[src/rtl/zero_scan_scheduler.sv]
// zero_scan_scheduler
//
// Round-robin front end for a single serial two-zero scan engine. NREQ
// requesters each offer a WIDTH-bit word. One requester is granted at a time.
// Its word is shifted LSB-first through an S0/S1/S2 zero-count machine, and a
// tagged hit/position result is then reported.
//
// Handshake: a requester holds req high until it sees its one-cycle gnt pulse.
// gnt marks the cycle after its word was captured. req is sampled only in IDLE,
// so a requester with no further word drops req in the cycle after gnt. A
// requester that keeps req high is simply re-arbitrated in the next IDLE cycle.
// done is a one-cycle pulse. done_id, hit and hit_pos stay valid from that
// pulse until the next one.
//
// Ports:
//   clk      - clock, rising edge
//   reset    - asynchronous, active-low reset
//   req      - per-requester request levels
//   data     - requester i's word is data[i*WIDTH +: WIDTH]
//   gnt      - one-hot capture pulse
//   busy     - high in SCAN and DONE
//   done     - one-cycle result-valid pulse
//   done_id  - index of the requester being reported
//   hit      - the word held two zero bits (not necessarily adjacent)
//   hit_pos  - bit index of the second zero; 0 when hit is 0
//   state    - FSM state: IDLE=0, SCAN=1, DONE=2
//
// Build option: define ZD_EARLY_EXIT_EN to end the scan on the edge that
// examines the second zero. The reported results are the same either way.
// Only the latency changes.

module zero_scan_scheduler #(
    parameter int NREQ  = 4,
    parameter int WIDTH = 8,
    parameter int IDW   = $clog2(NREQ),
    parameter int PW    = $clog2(WIDTH)
) (
    input  logic                    clk,
    input  logic                    reset,
    input  logic [NREQ-1:0]         req,
    input  logic [NREQ*WIDTH-1:0]   data,
    output logic [NREQ-1:0]         gnt,
    output logic                    busy,
    output logic                    done,
    output logic [IDW-1:0]          done_id,
    output logic                    hit,
    output logic [PW-1:0]           hit_pos,
    output logic [1:0]              state
);

    typedef enum logic [1:0] {
        IDLE = 2'd0,
        SCAN = 2'd1,
        DONE = 2'd2
    } state_t;

    typedef enum logic [1:0] {
        S0 = 2'd0,
        S1 = 2'd1,
        S2 = 2'd2
    } zc_t;

    state_t           st;
    zc_t              zc;
    logic [IDW-1:0]   ptr;
    logic [IDW-1:0]   cur_id;
    logic [PW-1:0]    bit_idx;
    logic [WIDTH-1:0] sreg;
    logic             scan_hit;
    logic [PW-1:0]    scan_pos;

    assign state = st;

    // ------------------------------------------------------------------
    // Round-robin selection: the first set req bit at or after ptr,
    // wrapping modulo NREQ.
    // ------------------------------------------------------------------
    logic             sel_vld;
    logic [IDW-1:0]   sel_id;
    logic [NREQ-1:0]  sel_oh;
    logic [IDW-1:0]   ptr_nxt;
    logic [IDW:0]     cand_sum;
    logic [IDW-1:0]   cand;

    always_comb begin
        sel_vld  = 1'b0;
        sel_id   = '0;
        sel_oh   = '0;
        cand_sum = '0;
        cand     = '0;
        for (int k = 0; k < NREQ; k++) begin
            cand_sum = {1'b0, ptr} + (IDW+1)'(k);
            if (cand_sum >= (IDW+1)'(NREQ)) begin
                cand_sum = cand_sum - (IDW+1)'(NREQ);
            end
            cand = cand_sum[IDW-1:0];
            if (!sel_vld && req[cand]) begin
                sel_vld      = 1'b1;
                sel_id       = cand;
                sel_oh[cand] = 1'b1;
            end
        end
        ptr_nxt = (sel_id == IDW'(NREQ-1)) ? '0 : sel_id + 1'b1;
    end

    // ------------------------------------------------------------------
    // Zero-count step for the bit currently at the bottom of the shift
    // register. Once in S2 the count and the recorded position are frozen,
    // so later zeros never move hit_pos.
    // ------------------------------------------------------------------
    logic          bit_now;
    zc_t           zc_nxt;
    logic          hit_nxt;
    logic [PW-1:0] pos_nxt;
    logic          scan_end;

    always_comb begin
        bit_now = sreg[0];
        zc_nxt  = zc;
        hit_nxt = scan_hit;
        pos_nxt = scan_pos;
        if (!bit_now) begin
            case (zc)
                S0: zc_nxt = S1;
                S1: begin
                    zc_nxt  = S2;
                    hit_nxt = 1'b1;
                    pos_nxt = bit_idx;
                end
                default: zc_nxt = zc;
            endcase
        end
`ifdef ZD_EARLY_EXIT_EN
        scan_end = (bit_idx == PW'(WIDTH-1)) || (!bit_now && (zc == S1));
`else
        scan_end = (bit_idx == PW'(WIDTH-1));
`endif
    end

    // ------------------------------------------------------------------
    // Scheduler FSM with registered outputs.
    // ------------------------------------------------------------------
    always_ff @(posedge clk or negedge reset) begin
        if (!reset) begin
            st       <= IDLE;
            zc       <= S0;
            ptr      <= '0;
            cur_id   <= '0;
            bit_idx  <= '0;
            sreg     <= '0;
            scan_hit <= 1'b0;
            scan_pos <= '0;
            gnt      <= '0;
            busy     <= 1'b0;
            done     <= 1'b0;
            done_id  <= '0;
            hit      <= 1'b0;
            hit_pos  <= '0;
        end else begin
            // gnt and done are single-cycle pulses.
            gnt  <= '0;
            done <= 1'b0;
            case (st)
                IDLE: begin
                    if (sel_vld) begin
                        sreg     <= data[int'(sel_id)*WIDTH +: WIDTH];
                        gnt      <= sel_oh;
                        cur_id   <= sel_id;
                        ptr      <= ptr_nxt;
                        zc       <= S0;
                        bit_idx  <= '0;
                        scan_hit <= 1'b0;
                        scan_pos <= '0;
                        busy     <= 1'b1;
                        st       <= SCAN;
                    end
                end
                SCAN: begin
                    sreg     <= sreg >> 1;
                    zc       <= zc_nxt;
                    scan_hit <= hit_nxt;
                    scan_pos <= pos_nxt;
                    bit_idx  <= bit_idx + 1'b1;
                    if (scan_end) begin
                        // The result is published on the edge that enters DONE.
                        st      <= DONE;
                        done    <= 1'b1;
                        done_id <= cur_id;
                        hit     <= hit_nxt;
                        hit_pos <= pos_nxt;
                    end
                end
                DONE: begin
                    // Always pass through IDLE before the next grant.
                    busy <= 1'b0;
                    st   <= IDLE;
                end
                default: begin
                    busy <= 1'b0;
                    st   <= IDLE;
                end
            endcase
        end
    end

endmodule

[config.mk]
export PLATFORM = ihp-sg13g2
export DESIGN_NAME = zero_scan_scheduler
export DESIGN_NICKNAME = d
export VERILOG_FILES = /design/src/rtl/zero_scan_scheduler.sv
export SDC_FILE = /design/constraint.sdc
export NUM_CORES = 1
export LEC_CHECK = 0
export BUFFER_PORTS_ARGS = -buffer_cell sg13g2_buf_2
export CAP_MARGIN = 10
export CORE_ASPECT_RATIO = 1.25
export CORE_UTILIZATION = 58
export CTS_CLUSTER_DIAMETER = 150
export CTS_CLUSTER_SIZE = 5
export DETAILED_ROUTE_END_ITERATION = 12
export PLACE_DENSITY = 0.87
export SLEW_MARGIN = 20
export SYNTH_ARGS = -nofsm -noshare
export SYNTH_HDL_FRONTEND = slang
export SYNTH_SLANG_ARGS = --single-unit
export TNS_END_PERCENT = 30
[constraint.sdc]
create_clock -name clk -period 2.5 [get_ports clk]
set_clock_uncertainty 0.15 [all_clocks]
set_input_delay 0.25 -clock clk [delete_from_list [all_inputs] [get_ports clk]]
set_output_delay 0.25 -clock clk [all_outputs]
set_load 0.05 [all_outputs]
# After elaboration in Yosys (flattened, before gate mapping)
# Cells that the tools add are included.
# word_totals
regBits	35
output_inout_bits	14
# classes
addsub	9
n_lt_le_gt_ge	12
n_eq_ne	8
n_shift	1
muxes	57
bitwise	4
reduce_logical	19
# op_table
op	n
$shiftx A32 B6 Y8	1
$mux W2	13
$mux W4	6
$mux W1	18
$pmux W8 S2	1
$lt A2 B3 Y1 const B	4
$or A4 B4 Y4	3
$pmux W2 S2	3
$pmux W3 S2	2
$reduce_and A2 Y1	5
$ge A3 B3 Y1 const B	3
$mux W3	3
$bmux W1 S2	4
$demux W1 S2	4
$ge A2 B1 Y1 const B	4
$mux W8	1
$sub A2 B1 Y2 const B	4
$logic_and A1 B1 Y1	7
$add A2 B2 Y3 const B	2
$ne A2 B2 Y1 const B	3
$eq A2 B1 Y1 const B	2
$logic_not A2 Y1	2
$pmux W1 S2	2
$reduce_and A4 Y1	1
10 further kinds	12

# Depth between registers and ports, before layout
# Gate-level depths: netlist (run 1).
# depth
word_depth	17
depth_mapped	8

# Worst setup path after synthesis (run 1)
# OpenSTA, ideal clock, no wires.
# synth_path
path_type	flip-flop to flip-flop
from	register ptr[1]
to	register gnt[3]
setup_ns	0.117
t_arrival_ns	1.045
t_required_ns	2.233
slack_ns	1.188
path_stages_with_launch	9
path_buffers	3
cell_sequence	dfrbpq_1 > buf_16 > mux2_1 > a22oi_1 > buf_4 > nand2_2 > buf_8 > nor3_2 > and2_1
# synth_via
elab_chain_len	16
elab_cells_between_ends	62
cone_classes	7 x add/sub; 12 x order compare; 30 x mux; 3 x bitwise; 10 x reduce/logical
# synth_rtl
element	line_no	source
from (decl)	65	logic [IDW-1:0] ptr;
from (signal assigned)	169	ptr <= ptr_nxt;
branches (longest 14 deep; another with $add A2 B1 Y3)	n/a	
$mux W4 *	165	if (sel_vld) begin
$mux W4 *	163	case (st)
to (signal assigned)	167	gnt <= sel_oh;
to (decl)	42	output logic [NREQ-1:0] gnt,
# Every way passes the cells marked *. The select of a mux whose other input is x is not followed.
# A chain may end at the register's enable or synchronous reset.

# Worst setup path in the final report (run 1)
# layout_path
from	register ptr[1]
to	register sreg[6]
# layout_via
elab_chain_len	17
elab_cells_between_ends	42
cone_classes	7 x add/sub; 4 x order compare; 1 x eq/ne; 1 x shift; 22 x mux; 7 x reduce/logical
# layout_rtl
element	line_no	source
branches (longest 17 deep; another with $add A2 B1 Y3)	n/a	
to (signal assigned)	166	sreg <= data[int'(sel_id)*WIDTH +: WIDTH];
to (signal assigned)	179	sreg <= sreg >> 1;
to (decl)	68	logic [WIDTH-1:0] sreg;
# Parallel ways; which one is timed is not known. The select of a mux whose other input is x is not followed.

==> flow_metrics.py, run 1 <==
metrics = {
    "status": {
        "status": "complete, no violations",
    },
    "global_routing": {
        "gr-total-overflow": 0,
        "grt_use_total_pct": 7.147,
        "top_usage_layer": "Metal2",
        "grt_max_degree": 9,
        "antenna_found_initial": 0,
        "grt_pass1_wl_mm": 10.09,
        "use_metal2_pct": 19.85,
        "grt_pass1_vias": 1738,
        "grt_use_metal3_pct": 10.11,
        "use_metal4_pct": 0,
    },
    "power": {
        "cellLeakagePower_nw": 126.8,
        "seqPwrFrac_pct": 52.8,
        "finalPower_w": 0.002195,
        "share_comb_of_total_power_pct": 35.3,
        "switchingPower_w": 0.0006792,
        "powerDensity_mw_per_mm2": 539.5,
        "intPower_w": 0.001515,
        "peakVddDrop_uv": 1869,
        "swShare_pct": 30.95,
        "clkPwrFrac_pct": 11.9,
    },
    "clock_network": {
        "cts_hold_buf": 0,
        "clock_latency_ps": 210,
        "clk_pin_slew_worst_paths_ps": 40,
        "htree_levels": 3,
        "root_buffer": "buf_4",
        "cts.path.max_buffers": 2,
        "cts_resized": 0,
        "cts_tree": "done",
        "numCtsBuffers": 9,
        "cts.sinks": 35,
        "cts_setup_buffers": 0,
    },
    "yosys": {
        "synth_area_sq_mm": 0.003529,
        "synth-seq-cells": 35,
        "yosys_warnings": 1,
        "synth_area_per_cell_sq_um": 17.05,
        "synthCells": 207,
        "synth_ff_type": "dfrbpq_1",
        "synth_fp_nets": 245,
        "ys_seq_area_share_pct": 48.59,
        "ys_types": 27,
    },
    "floorplan": {
        "fp.coreArea_sq_mm": 0.005748,
        "die_h_um": 122.2,
        "ios": 52,
        "nWellTaps": 0,
        "start_util_pct": 61.40,
        "die_x_um": 104.8,
        "rows": 22,
        "die_area_sq_mm": 0.01280,
    },
    "worst_setup_path": {
        "cp_cell_sequence": "mux2_1 -> a22oi_1 -> buf_1 -> buf_1 -> a21o_1 -> o21ai_1 -> a221oi_1",
        "critPathBufInv": 2,
        "critPathMaxFanout": 8,
        "cpMostUsedCell": "buf_1",
        "cp_slowest_stage_delay_ps": 220,
        "cp_data_required_time_ps": 2420,
        "crit_family": "compound AO/OA/AOI/OAI gates",
        "r2r_end": "sreg[6]$_DFFE_PN0P_",
        "cp.arrival_ps": 1480,
        "crit_path_end": "sreg[6]$_DFFE_PN0P_",
        "criticalPathCategory": "reg -> reg",
        "rrSetupSlack_ps": 940,
        "r2r_cells": 7,
        "cp_num_cells": 7,
        "end_kind": "flip-flop",
        "crit_slowest_cell": "dfrbpq_1",
        "r2r_start": "ptr[1]$_DFFE_PN0P_",
        "start_kind": "flip-flop",
        "startpoint": "ptr[1]$_DFFE_PN0P_",
    },
    "finish": {
        "area_growth_pct": 15.27,
        "final_nets": 314,
        "layout_commonest_cell": "buf_2",
        "final_cell_mix": "buf_2 (51), dfrbpq_1 (35), o21ai_1 (28), inv_1 (24), a21o_1 (24)",
        "fillers": 278,
        "multi_input_area_sq_mm": 0.001477,
        "drive_gt1_share_pct": 22.94,
        "seq_area_sq_mm": 0.001715,
        "diodes": 0,
    },
    "drt": {
        "first_iter_violations": 95,
        "antenna_left": 0,
        "wl_mm": 6.084,
        "routed-via-count": 1662,
        "route.detailed.drc": 0,
        "vias_per_cell": 5.957,
        "wire_per_inst_um": 21.81,
        "first_pass_iters": 4,
    },
    "placed_design": {
        "port_buffers": 51,
        "dp_hpwl_mm": 4.973,
        "place_congestion": 0.5263,
    },
    "sta": {
        "finalHoldViolCount": 0,
        "final.min_clock_period_ps": 1562,
        "rsz0062_at_grt": "no",
        "max_freq_ghz": 0.6403,
        "fin_crit_sh_pct": 62.47,
        "setup_viol": 0,
        "slew_viol_final": 0,
        "tns_ps": 0,
        "drv_fanout": 0,
        "worst_pin_slew_ps": 295.7,
        "slew_headroom_pct": 88.21,
    },
    "hold_path": {
        "min_path_type": "in -> async",
    },
    "run": {
        "drv_cap": 0,
    },
}
-- flip-flops by register name (all words and copies together) (netlist names), 3 cells and up --
| name | cells |
|---|---|
| bit_idx | 3 |
| gnt | 4 |
| hit_pos | 3 |
| scan_pos | 3 |
| sreg | 8 |
-- cell families (layout without fill, tap and decap cells) --
family                 after synthesis  in the layout  synth area share [%]
buffers and inverters               33            105                 9.564
muxes                                7              7                 3.599
and+or+nand+nor                     48             48                 12.55
AOI/OAI and AO/OA                   84             84                 25.70
DFF                                 35             35                 48.59
-- synth_stat cells, types with 3 or more instances --
cell,instances,share of area (%)
nand4_1,4,1.2
buf_4,3,1.2
o21ai_1,28,7.2
buf_8,4,2.7
nand2_1,10,2.1
a21o_1,24,8.6
buf_2,4,1.0
or2_1,3,0.77
inv_1,19,2.9
mux2_1,7,3.6
a221oi_1,8,3.3
nor2b_1,3,0.77
nand2b_1,6,1.5
nor3_1,4,1.0
a22oi_1,8,2.5
nor2_1,8,1.6
dfrbpq_1,35,49
a21oi_1,16,4.1
-- layout make-up --
| type | count | share of cell area (%) |
|---|---|---|
| multi-input cells | 139 | 36.31 |
| repair buffers | 72 | 15.12 |
| flip-flops and latches | 35 | 42.15 |
| clock inverters | 5 | 0.6690 |
| inverters | 19 | 2.542 |
| clock buffers | 9 | 3.211 |
-- power by group through the flow --
| stage | clock network (W) | registers, W | logic (W) |
|---|---|---|---|
| after global routing | 0.000294 | 0.00118 | 0.000868 |
| final | 0.000261 | 0.00116 | 0.000775 |
| after CTS | 0.000269 | 0.00116 | 0.000779 |
| after global placement | 0 | 0.00116 | 0.000749 |
| after floorplan | 0 | 0.00126 | 0.000552 |
| after detailed placement | 0 | 0.00117 | 0.000775 |
-- how the worst min path moves through the flow --
stage | startpoint | to | cells after the start
floorplan | scan_pos[2]$_DFFE_PN0P_ | scan_pos[2]$_DFFE_PN0P_ | 2
global placement | hit_pos[2]$_DFFE_PN0P_ | hit_pos[2]$_DFFE_PN0P_ | 2
detailed placement | hit$_DFFE_PN0P_ | hit$_DFFE_PN0P_ | 2
CTS | reset | gnt[1]$_DFF_PN0_ | 1
global route | reset | gnt[1]$_DFF_PN0_ | 1
finish | reset | gnt[1]$_DFF_PN0_ | 1
-- layer usage --
metal   wire length (um)  vias to the layer above
Metal1                 -                      904
Metal2              3324                      714
Metal3              2545                       44
Metal4               214                        0
Metal5                 0                        -
-- stage by stage --
stage / util (%) / hold slack, ps / setup slack, ps / instances / area [sq um]
after global placement: 68.02 / 120.5 / 934.9 / 265 / 3910
after CTS: 70.77 / 59.37 / 929.3 / 279 / 4068
after detailed placement: 68.02 / 133.3 / 868.9 / 265 / 3910
after floorplan: - / 128.6 / 1188 / 207 / 3529
final: 70.77 / 67.41 / 938.3 / 279 / 4068
after global routing: 70.77 / 48.48 / 758.6 / 279 / 4068
Power figures use the tool's default switching activity.
==> run 2, diff against run 1 <==
- ABC_AREA: unset -> 1
- CORE_UTILIZATION: 58 -> 56
- PLACE_DENSITY: 0.87 -> 0.82
- clock period: 2.5 -> 1.5 ns (I/O delays scaled with it)
==> flow_metrics.py, run 2 <==
metrics = {
    "yosys": {
        "synthTopCellsByCount": "nand2_1 (79), inv_1 (63), nand3_1 (49)",
        "synth_area_per_cell_sq_um": 12.66,
        "synthTopCellsByArea": "dfrbpq_1 (43%), nand2_1 (14%), nand3_1 (11%), inv_1 (8.5%), nor2_1 (3.8%)",
        "synth.most_common_cell": "nand2_1",
        "ys_types": 24,
        "ys_seq_area_share_pct": 42.74,
        "synth_top_area_share_pct": 42.74,
        "synth_top_area_cell": "dfrbpq_1",
        "synth-seq-cells": 35,
        "synth_ff_type": "dfrbpq_1",
        "synth_area_sq_mm": 0.004012,
        "yosys_warnings": 1,
        "synthCells": 317,
        "synth_fp_nets": 355,
    },
    "clock_network": {
        "clock_latency_ps": 220,
        "cts.path.max_buffers": 2,
        "numCtsBuffers": 9,
        "htree_levels": 3,
        "cts_tree": "done",
        "root_buffer": "buf_4",
        "clk_pin_slew_worst_paths_ps": 40,
        "cts.sinks": 35,
    },
    "worst_setup_path": {
        "start_kind": "flip-flop",
        "cp_data_required_time_ps": 1430,
        "r2r_cells": 16,
        "cp.arrival_ps": 1500,
        "criticalPathCategory": "reg -> reg",
        "r2r_end": "sreg[7]$_DFFE_PN0P_",
        "startpoint": "ptr[0]$_DFFE_PN0P_",
        "rrSetupSlack_ps": -70,
        "critPathMaxFanout": 8,
        "crit_path_end": "sreg[7]$_DFFE_PN0P_",
        "end_kind": "flip-flop",
        "r2r_start": "ptr[0]$_DFFE_PN0P_",
    },
    "drt": {
        "wl_metal3_mm": 3.242,
        "wl_metal2_mm": 4.698,
        "antenna_left": 0,
        "wl_metal4_um": 602,
        "wl_mm": 8.544,
        "routed-via-count": 2334,
        "vias_per_cell": 5.390,
        "first_pass_iters": 4,
        "wire_per_inst_um": 19.73,
        "route.detailed.drc": 0,
        "first_iter_violations": 224,
    },
    "power": {
        "peakVddDrop_uv": 14230,
        "cellLeakagePower_nw": 138.7,
        "clkPwrFrac_pct": 8.4,
        "intPower_w": 0.003381,
        "switchingPower_w": 0.002160,
        "seqPwrFrac_pct": 36.0,
        "share_comb_of_total_power_pct": 55.6,
        "powerDensity_mw_per_mm2": 1062,
        "swShare_pct": 38.98,
    },
    "sta": {
        "fin_crit_sh_pct": 104.4,
        "finalHoldViolCount": 0,
        "worst_pin_slew_ps": 302.8,
        "rsz0062_at_grt": "yes",
        "final.min_clock_period_ps": 1566,
        "drv_fanout": 0,
        "setup_viol": 11,
        "layout_setup_ws_ps": -66.10,
        "tns_ps": -513.6,
        "slew_viol_final": 0,
        "slew_headroom_pct": 87.92,
        "max_freq_ghz": 0.6385,
    },
    "finish": {
        "area_growth_pct": 30.08,
        "final_nets": 466,
        "largest_reg_flops": 8,
        "fillers": 304,
        "diodes": 0,
        "drive_gt1_share_pct": 29.33,
        "final_cell_mix": "inv_1 (64), nand2_1 (62), buf_2 (60), nand3_1 (49), buf_1 (43)",
        "regMostFlops": "sreg",
        "layout_commonest_cell": "inv_1",
        "reg.largest.list": "sreg: 8 flops, gnt: 4 flops",
    },
    "floorplan": {
        "die_h_um": 129.6,
        "die_x_um": 110.7,
        "start_util_pct": 58.68,
        "ios": 52,
        "fp.coreArea_sq_mm": 0.006837,
        "rows": 24,
        "die_area_sq_mm": 0.01435,
        "nWellTaps": 0,
    },
    "status": {
        "status": "finished, violations left",
        "violations": "setup timing",
    },
    "hold_path": {
        "min_path_type": "in -> reg",
    },
    "global_routing": {
        "grt_use_total_pct": 8.183,
        "grt_max_degree": 9,
        "antenna_found_initial": 0,
        "gr-total-overflow": 0,
        "grt_pass1_vias": 2218,
        "grt_pass1_wl_mm": 13.47,
    },
    "placed_design": {
        "pre_cts_ws_ps": -104.1,
        "port_buffers": 51,
        "place_congestion": 0.5458,
        "dp_hpwl_mm": 6.545,
    },
    "run": {
        "drv_cap": 0,
    },
}
-- run 2: cell count changes in the layout (fill, tap and decap cells not counted), moves of 20 or more --
cell / delta
nand3_1: +48
inv_1: +40
nand2_2: +20
nand2_1: +52
buf_1: +22
a21o_1: -22
-- run 2: area by class of cell --
type	instances	area (sq um)	area share, %
clock buffers	11	145.2	2.782
multi-input cells	207	1912	36.65
clock inverters	5	27.22	0.5216
flip-flops and latches	35	1718	32.93
inverters	65	386.5	7.406
repair buffers	110	1029	19.71
-- run 2: metal layers --
layer   track usage (%)  vias up  share of wire [%]
Metal3            11.63       93                 38
Metal5                0        -                  0
Metal4                0        0                7.0
Metal1                -     1239                  -
Metal2            22.34     1002                 55
-- run 2: worst min-delay path by stage --
| stage | startpoint | to | slack [ps] | depth (start not counted) |
|---|---|---|---|---|
| 2_1_floorplan | reset | bit_idx[0]$_DFFE_PN0P_ | 100 | 0 |
| 4_1_cts | reset | sreg[2]$_DFFE_PN0P_ | 7 | 1 |
| 3_3_place_gp | done_id[0]$_DFFE_PN0P_ | done_id[0]$_DFFE_PN0P_ | 130 | 2 |
| 3_5_place_dp | sreg[2]$_DFFE_PN0P_ | sreg[2]$_DFFE_PN0P_ | 130 | 2 |
| 6_report | data[15] | sreg[7]$_DFFE_PN0P_ | 100 | 5 |
| 5_1_grt | data[15] | sreg[7]$_DFFE_PN0P_ | 110 | 5 |
-- run 2: critical path, stage by stage (launching register included) --
cell and delay [ps]:
dfrbpq_2 230, buf_8 110, nand2_1 40, inv_1 40, nor2_2 50, nand2_2 80, nor2_2 80, buf_1 80
nand3_1 90, nand2_1 70, inv_2 40, nand2_2 60, inv_4 60, buf_8 80, nand3_1 40, nand3_1 90
o21ai_1 60
-- run 2: power groups by stage --
stage	Sequential [W]	Combinational [W]	Clock, W
4_1_cts	0.00199	0.00285	0.000477
2_1_floorplan	0.00220	0.00163	0
5_1_grt	0.00202	0.00341	0.000523
6_report	0.00199	0.00308	0.000466
3_5_place_dp	0.00200	0.00274	0
3_3_place_gp	0.00198	0.00268	0
-- run 2: logic make-up (layout without fill, tap and decap cells) --
kind of cell           after synthesis  count (layout)  synth area share (%)
XOR/XNOR                             1               1                0.3618
buffers and inverters               75             191                 12.21
flip-flops                          35              35                 42.74
AO/OA/AOI/OAI                       34              34                 8.094
multiplexers                         4               4                 1.809
AND/OR/NAND/NOR                    168             168                 34.78
-- run 2: metrics by stage --
| stage | area (sq um) | utilization, % | hold WS (ps) | cells | total power (W) |
|---|---|---|---|---|---|
| after floorplan | 4013 | - | 97.01 | 317 | 0.003835 |
| after global placement | 4795 | 70.14 | 129.1 | 407 | 0.004667 |
| after detailed placement | 4795 | 70.14 | 133.2 | 407 | 0.004745 |
| after CTS | 5049 | 73.86 | 7.289 | 425 | 0.005312 |
| after global routing | 5218 | 76.33 | 114.4 | 433 | 0.005954 |
| final | 5218 | 76.33 | 97.51 | 433 | 0.005541 |
-- run 2: what timing repair did --
item / 4_1_cts / 5_1_grt
hold buffers: 0 / 1
pin swaps: 11 / 16
setup buffers: 2 / 7
cloned: 0 / 0
endpoints found under the setup margin: 9 / 16
endpoints found under the hold margin: 0 / 4
gates resized for setup: 19 / 25
